[src/rtl/alu_pkg.sv]
// Shared opcode encoding and condition-code bit positions for the ALU.
package alu_pkg;

    typedef enum logic [3:0] {
        OP_ADD  = 4'd0,
        OP_SUB  = 4'd1,
        OP_AND  = 4'd2,
        OP_OR   = 4'd3,
        OP_XOR  = 4'd4,
        OP_NOT  = 4'd5,
        OP_SHL  = 4'd6,
        OP_SHR  = 4'd7,
        OP_NOP  = 4'd8,
        OP_INC  = 4'd9,
        OP_DEC  = 4'd10,
        OP_PASS = 4'd11,
        OP_ADC  = 4'd12,
        OP_SBB  = 4'd13,
        OP_ROL  = 4'd14,
        OP_ROR  = 4'd15
    } alu_op_e;

    localparam int unsigned CC_N = 3;
    localparam int unsigned CC_Z = 2;
    localparam int unsigned CC_C = 1;
    localparam int unsigned CC_V = 0;

endpackage

[src/rtl/alu_datapath.sv]
// Combinational ALU core: next result, next flags and a load strobe (low for hold opcodes).
// Rotates are built only when ALU_ROTATE_EN is defined; otherwise opcodes 14/15 hold.
module alu_datapath
    import alu_pkg::*;
#(
    parameter int unsigned WIDTH = 8
) (
    input  logic [WIDTH-1:0] a,
    input  logic [WIDTH-1:0] b,
    input  logic [3:0]       n,
    input  logic             cin,
    output logic [WIDTH-1:0] res,
    output logic [3:0]       flags,
    output logic             load
);

    localparam int unsigned MSB = WIDTH - 1;

    logic [WIDTH-1:0] addend;
    logic             carry_in;
    logic [WIDTH:0]   sum;
    logic [WIDTH:0]   diff;
    logic             add_ovf;
    logic             sub_ovf;
    logic             c;
    logic             v;

    // INC/DEC reuse the add/sub paths with a constant one; ADC/SBB feed the stored carry.
    always_comb begin
        addend   = b;
        carry_in = 1'b0;
        case (alu_op_e'(n))
            OP_INC, OP_DEC: addend   = {{(WIDTH-1){1'b0}}, 1'b1};
            OP_ADC, OP_SBB: carry_in = cin;
            default: ;
        endcase
    end

    // The extra top bit of sum is carry-out; of diff it is borrow-out.
    assign sum  = {1'b0, a} + {1'b0, addend} + {{WIDTH{1'b0}}, carry_in};
    assign diff = {1'b0, a} - {1'b0, addend} - {{WIDTH{1'b0}}, carry_in};

    assign add_ovf = (a[MSB] == addend[MSB]) && (sum[MSB] != a[MSB]);
    assign sub_ovf = (a[MSB] != addend[MSB]) && (diff[MSB] != a[MSB]);

    always_comb begin
        res  = '0;
        c    = 1'b0;
        v    = 1'b0;
        load = 1'b1;
        case (alu_op_e'(n))
            OP_ADD, OP_INC, OP_ADC: begin
                res = sum[MSB:0];
                c   = sum[WIDTH];
                v   = add_ovf;
            end
            OP_SUB, OP_DEC, OP_SBB: begin
                res = diff[MSB:0];
                c   = diff[WIDTH];
                v   = sub_ovf;
            end
            OP_AND:  res = a & b;
            OP_OR:   res = a | b;
            OP_XOR:  res = a ^ b;
            OP_NOT:  res = ~a;
            OP_PASS: res = a;
            OP_SHL: begin
                res = {a[MSB-1:0], 1'b0};
                c   = a[MSB];
            end
            OP_SHR: begin
                res = {1'b0, a[MSB:1]};
                c   = a[0];
            end
`ifdef ALU_ROTATE_EN
            OP_ROL: begin
                res = {a[MSB-1:0], a[MSB]};
                c   = a[MSB];
            end
            OP_ROR: begin
                res = {a[0], a[MSB:1]};
                c   = a[0];
            end
`endif
            default: load = 1'b0;
        endcase
    end

    always_comb begin
        flags       = '0;
        flags[CC_N] = res[MSB];
        flags[CC_Z] = (res == '0);
        flags[CC_C] = c;
        flags[CC_V] = v;
    end

endmodule

[src/rtl/alu_unit.sv]
// ALU with registered result and condition codes; NOP (and disabled rotates) hold state.
// Optional feature macro: ALU_ROTATE_EN enables ROL/ROR on opcodes 14/15.
module alu_unit
    import alu_pkg::*;
#(
    parameter int unsigned WIDTH = 8
) (
    input  logic             clk,
    input  logic             rst_n,
    input  logic [WIDTH-1:0] a,
    input  logic [WIDTH-1:0] b,
    input  logic [3:0]       n,
    output logic [3:0]       cc,
    output logic [WIDTH-1:0] tr
);

    logic [WIDTH-1:0] tr_q;
    logic [3:0]       cc_q;
    logic [WIDTH-1:0] res;
    logic [3:0]       flags;
    logic             load;

    alu_datapath #(
        .WIDTH (WIDTH)
    ) u_datapath (
        .a     (a),
        .b     (b),
        .n     (n),
        .cin   (cc_q[CC_C]),
        .res   (res),
        .flags (flags),
        .load  (load)
    );

    always_ff @(posedge clk or negedge rst_n) begin
        if (!rst_n) begin
            tr_q <= '0;
            cc_q <= '0;
        end else if (load) begin
            tr_q <= res;
            cc_q <= flags;
        end
    end

    assign tr = tr_q;
    assign cc = cc_q;

endmodule

[config.mk]
export PLATFORM = ihp-sg13g2
export DESIGN_NAME = alu_unit
export DESIGN_NICKNAME = d
export VERILOG_FILES = /design/src/rtl/alu_pkg.sv /design/src/rtl/alu_datapath.sv /design/src/rtl/alu_unit.sv
export SDC_FILE = /design/constraint.sdc
export NUM_CORES = 1
export LEC_CHECK = 0
export ABC_CLOCK_PERIOD_IN_PS = 2960
export BUFFER_PORTS_ARGS = -buffer_cell sg13g2_buf_2
export CAP_MARGIN = 20
export CORE_UTILIZATION = 57
export DETAILED_ROUTE_END_ITERATION = 10
export PLACE_DENSITY_LB_ADDON = 0.3
export SETUP_SLACK_MARGIN = 0.5
export SYNTH_ARGS = -nofsm -noshare
export SYNTH_HDL_FRONTEND = slang
export SYNTH_SLANG_ARGS = --single-unit
export TNS_END_PERCENT = 10
[constraint.sdc]
create_clock -name clk -period 2.96 [get_ports clk]
set_input_delay 0.148 -clock clk [delete_from_list [all_inputs] [get_ports clk]]
set_output_delay 0.148 -clock clk [all_outputs]
set_load 0.005 [all_outputs]
==> results of run 1 <==
[registers in the layout, summed over array words and instances (netlist names)]
name / count
cc: 3
tr: 8
[cells by family after synthesis]
group | count (synthesis) | share of synthesized area, %
compound gates | 143 | 30.0
buf+inv | 74 | 12.3
flops | 11 | 11.0
mux | 8 | 2.97
simple gates | 203 | 36.0
xor+xnor | 26 | 7.73
[power breakdown]
group | internal [mW] | switching (mW) | total (mW)
Sequential | 0.232 | 0.00945 | 0.241
Clock | 0.0382 | 0.0291 | 0.0675
Combinational | 0.121 | 0.186 | 0.308
Total | 0.391 | 0.225 | 0.617
[per-stage QoR]
step | power, mW | worst slack [ps] | area, sq um | instances
2_1_floorplan | 0.462 | 1220 | 4890 | 465
6_report | 0.617 | 583 | 5120 | 500
3_5_place_dp | 0.543 | 364 | 5010 | 489
4_1_cts | 0.611 | 527 | 5060 | 493
5_1_grt | 0.656 | 435 | 5120 | 500
3_3_place_gp | 0.537 | 528 | 5010 | 489
[metal layers]
layer | part of all wire (%) | track usage (%) | up-vias
Metal1 | - | - | 1714
Metal3 | 43 | 15.1 | 189
Metal5 | 0.14 | 0 | -
Metal4 | 8.9 | 0.648 | 5
Metal2 | 48 | 27.1 | 1610
[worst max-delay path by stage]
stage | to
floorplan | cc[2]$_DFFE_PN0P_
global placement | cc[2]$_DFFE_PN0P_
detailed placement | cc[2]$_DFFE_PN0P_
CTS | cc[2]$_DFFE_PN0P_
global route | cc[2]$_DFFE_PN0P_
finish | cc[2]$_DFFE_PN0P_
[what timing repair did]
action | CTS | global route
setup endpoints to repair | 0 | 6
endpoints found under the hold margin | 0 | 0
hold buffers | 0 | 0
setup buffers | 0 | 7
[cell type report]
cell class                      instances  area (sq um)  area share [%]
Sequential cell                        11           539            10.5
Inverter                               24           131            2.55
Clock inverter                          1          5.44           0.106
Timing Repair Buffer                   81           653            12.8
Multi-Input combinational cell        380          3750            73.2
Clock buffer                            3          43.5           0.851
[synth_stat cells (all sizes together)]
library cell / instances / area share [%]
dfrbpq: 11 / 11
a221oi: 17 / 5.1
and2: 8 / 1.5
inv: 24 / 2.7
mux2: 8 / 3.0
xnor2: 18 / 5.3
xor2: 8 / 2.4
nor4: 7 / 1.8
o21ai: 59 / 11
nand3: 19 / 3.5
and3: 1 / 0.26
nand2b: 16 / 3.0
and4: 4 / 1.2
nand4: 9 / 2.0
buf: 50 / 9.6
a21o: 5 / 1.3
or2: 5 / 0.93
a21oi: 35 / 6.7
a22oi: 27 / 6.0
nand2: 42 / 6.3
nor2: 63 / 9.4
nand3b: 2 / 0.52
nor2b: 5 / 0.93
or3: 3 / 0.78
nor3: 19 / 3.8
[worst max-delay path: stages (launching register included)]
cell and delay (ps):
dfrbpq_1 240, nor2b_1 190, nand3_1 320, nand3_1 150, nand3_1 290, nor3_2 120
o21ai_1 70, or3_1 190, and4_1 100, nor4_1 280, nand4_1 160, o21ai_1 120
==> impl_metrics.toml, run 1 <==
[outcome]
status = "complete, no violations"

[setup_path]
startpoint = "cc[1]$_DFFE_PN0P_"
ff2ff_path_depth = 11
r2r-start = "cc[1]$_DFFE_PN0P_"
endpoint_kind = "register"
critPathArrivalTime_ps = 2410
required_ps = 2990
crit_type = "reg -> reg"
r2r_setup_slack_ps = 580
start_kind = "register"
critPathMaxFanout = 6
reg2reg_to = "cc[2]$_DFFE_PN0P_"

[routing]
routedWlPerCell_um = 24.7
dr_wl_metal4_mm = 1.10
drcViolationCount = 0
avgViaCountPerCell = 7.04
wirelength_metal2_mm = 5.94
vias = 3518
drt_wl_total_mm = 12.3
detail_route.iter0.violations = 388
ant_nets = 0
firstDrtPassIters = 4
dr_wl_metal3_mm = 5.28

[worst_hold_path]
min_path_type = "in -> async"

[global_route]
grt-ovfl-total = 0
grt.total_usage_pct = 10.3
grt_max_degree = 9
grt_pass1_vias = 3245
grt_pass1_wl_mm = 19.8
antenna_found_initial = 0

[yosys]
synth_seq_cells = 11
avgSynthCellArea_sq_um = 10.5
syn_inst = 465
ys_seq_area_share_pct = 11.0
syn_area_sq_um = 4890
synth_nets = 487
synth.distinct_cells = 34
yosysWarningCount = 1

[cells_and_area]
final_common_cell = "nor2_1"
nNetsFinal = 523
most-common-layout-cells = "62 x nor2_1, 59 x o21ai_1, 45 x buf_1, 41 x nand2_1, 36 x buf_2"
final_layout_size_suffix_gt1_share_pct = 9.20
final_util_pct = 61.2
antennaDiodeCount = 0
synthToLayoutAreaGrowth_pct = 4.75
nFillCells = 500

[sta]
period_needed_ps = 2380
relSlewSlack_pct = 85.8
drv_fanout = 0
fmax_ghz = 0.421
fin_crit_sh_pct = 80.3
worst_clock_skew_ps = 2.18
rsz0062_at_grt = "true"
finalSetupTns_ps = 0
setup_viol = 0
worstMarginPinSlew_ps = 355
hold_viol_final = 0
fin_hold_ws_ps = 167
slew_violations = 0

[job]
maxCapViolCount = 0

[floorplan]
core_sq_um = 8360
die-area_sq_um = 16300
ioPinCount = 34
nWellTaps = 0
fp.dieH_um = 128
die_x_um = 128
rows = 24
initial_utilization_pct = 58.4

[power_and_ir_drop]
leakage_nw = 220
power_density_nw_per_um2 = 120
vdd_drop_max_v = 0.00141

[place]
place.gp.congestion = 0.552
portBuffers = 33
post-dp-hpwl_mm = 10.1

[cts]
cts_buffers = 3
root_buffer = "buf_4"
clkSlewWorstSetupHoldPaths_ps = 40
h-tree-depth = 1
clock-sinks = 11
clock_latency_ps = 170
cts_tree = "built"
clockBufferDepth = 2
cts_resized = 0
Power figures use the tool's default switching activity.
==> run 2, diff against run 1 <==
ABC_CLOCK_PERIOD_IN_PS = 2029   (was 2960)
clock period = 2.03 ns   (was 2.96 ns; I/O delays follow)
==> run 2 against run 1 <==
Compared with the run above:
- critical path depth grew 2
- combinational power grew 59%
- register-to-register slack got worse by 480 ps
- die area did not move
- hold slack lost 51 ps
==> impl_metrics.toml, run 2 (synthesis gave the netlist of run 1 again) <==
[setup_path]
critPathArrivalTime_ps = 1970
r2r-start = "cc[1]$_DFFE_PN0P_"
endpoint_kind = "register"
start_kind = "register"
startpoint = "cc[1]$_DFFE_PN0P_"
required_ps = 2070
critPathMaxFanout = 5
crit_type = "reg -> reg"

[routing]
avgViaCountPerCell = 6.89
ant_nets = 0
vias = 3691
firstDrtPassIters = 4
drt_wl_total_mm = 13.0
detail_route.iter0.violations = 439
drcViolationCount = 0
routedWlPerCell_um = 24.3

[place]
post-place-cells = 522
post-dp-hpwl_mm = 10.4
portBuffers = 33
dpl_cell_area_sq_um = 5310
place.gp.congestion = 0.538

[global_route]
grt_pass1_vias = 3326
grt-ovfl-total = 0
grt_max_degree = 9
grt.total_usage_pct = 10.8
grt_pass1_wl_mm = 20.6
antenna_found_initial = 0

[cells_and_area]
most-common-layout-cells = "70 x buf_1, 61 x nor2_1, 59 x o21ai_1, 46 x buf_2, 39 x nand2_1"
synthToLayoutAreaGrowth_pct = 12.2
nNetsFinal = 559
final_common_cell = "buf_1"
stdcell_count = 536
largest_reg_flops = 8
antennaDiodeCount = 0
nFillCells = 494
finalInstanceArea_sq_um = 5480
final_layout_size_suffix_gt1_share_pct = 12.7

[sta]
fmax_ghz = 0.520
relSlewSlack_pct = 86.4
worst_clock_skew_ps = 0.834
fin_hold_ws_ps = 116
worstMarginPinSlew_ps = 341
rsz0062_at_grt = "true"
fin_crit_sh_pct = 94.7
setup_viol = 0
slew_violations = 0
hold_viol_final = 0
finalSetupTns_ps = 0
period_needed_ps = 1920
drv_fanout = 0

[outcome]
status = "complete, no violations"

[job]
maxCapViolCount = 0

[power_and_ir_drop]
power_density_nw_per_um2 = 173
switching_power_mw = 0.352
comb_power_share_pct = 51.7
clkPwrFrac_pct = 11.1
power.switching_fraction_pct = 37.2
power.total_mw = 0.947
p_int_mw = 0.595
seq_power_share_pct = 37.3
leakage_nw = 199
vdd_drop_max_v = 0.00193

[cts]
cts_tree = "built"
cts_buffers = 3
h-tree-depth = 1
root_buffer = "buf_4"
clock_latency_ps = 170
clock-sinks = 11
cts_hold_buf = 0
clkSlewWorstSetupHoldPaths_ps = 40
clockBufferDepth = 2

[floorplan]
die-area_sq_um = 16300
die_x_um = 128
initial_utilization_pct = 58.4
nWellTaps = 0
core_sq_um = 8360
fp.dieH_um = 128
ioPinCount = 34
rows = 24

[worst_hold_path]
min_path_type = "in -> async"
[run 2: cell count changes in the layout (fill, tap and decap cells not counted), sizes merged]
cell and delta:
buf +36
[run 2: final timing paths]
kind,endpoint,slack (ps),cells after the start
setup / recovery,cc[1]$_DFFE_PN0P_,110,13
hold / removal,cc[1]$_DFFE_PN0P_,120,1
setup reg to reg,cc[1]$_DFFE_PN0P_,110,13
hold reg to reg,tr[0]$_DFFE_PN0P_,300,2
max in group asynchronous,tr[1]$_DFFE_PN0P_,1620,2
min in group clk,cc[1]$_DFFE_PN0P_,300,4
[run 2: metrics by stage]
step                util (%)  setup slack [ps]
global placement        63.5              38.1
finish                  65.6               107
CTS                     65.4               194
global route            65.6             -12.6
detailed placement      63.5              5.41
floorplan                  -               366
[run 2: worst max-delay path: stages (launching register included)]
cell and delay, ps:
dfrbpq_2 220, nor2b_2 130, a21oi_2 80, o21ai_1 170, nand4_1 160, a221oi_1 200
buf_2 150, o21ai_1 110, buf_2 130, a21o_1 130, a21oi_2 70, o21ai_1 70
a21o_1 130, o21ai_1 40
[run 2: area by class of cell]
class                      instances  area (sq um)  share of cell area (%)
clock buffer                       3          43.5                   0.794
clock inverter                     1          5.44                  0.0993
inverter                          24           131                    2.38
multi-input combinational        380          3810                    69.5
sequential                        11           541                    9.86
timing repair buffer             117           949                    17.3
[run 2: metal layers]
metal   share of wire, %  GRT usage (%)  up-vias  wire [um]
Metal5              0.35              0        -         46
Metal4               9.7          0.324       10       1260
Metal3                43           16.3      264       5560
Metal2                47           28.3     1640       6140
Metal1                 -              -     1777          -
[run 2: power groups by stage]
stage	logic, mW	registers [mW]	clock network [mW]
2_1_floorplan	0.324	0.354	0
3_3_place_gp	0.452	0.356	0
3_5_place_dp	0.462	0.356	0
4_1_cts	0.475	0.353	0.105
5_1_grt	0.535	0.356	0.113
6_report	0.489	0.353	0.105
[run 2: repair_timing]
action,in CTS,in global routing
gates resized for setup,5,5
pin swaps,6,9
setup buffers,10,0
endpoints found under the setup margin,9,10
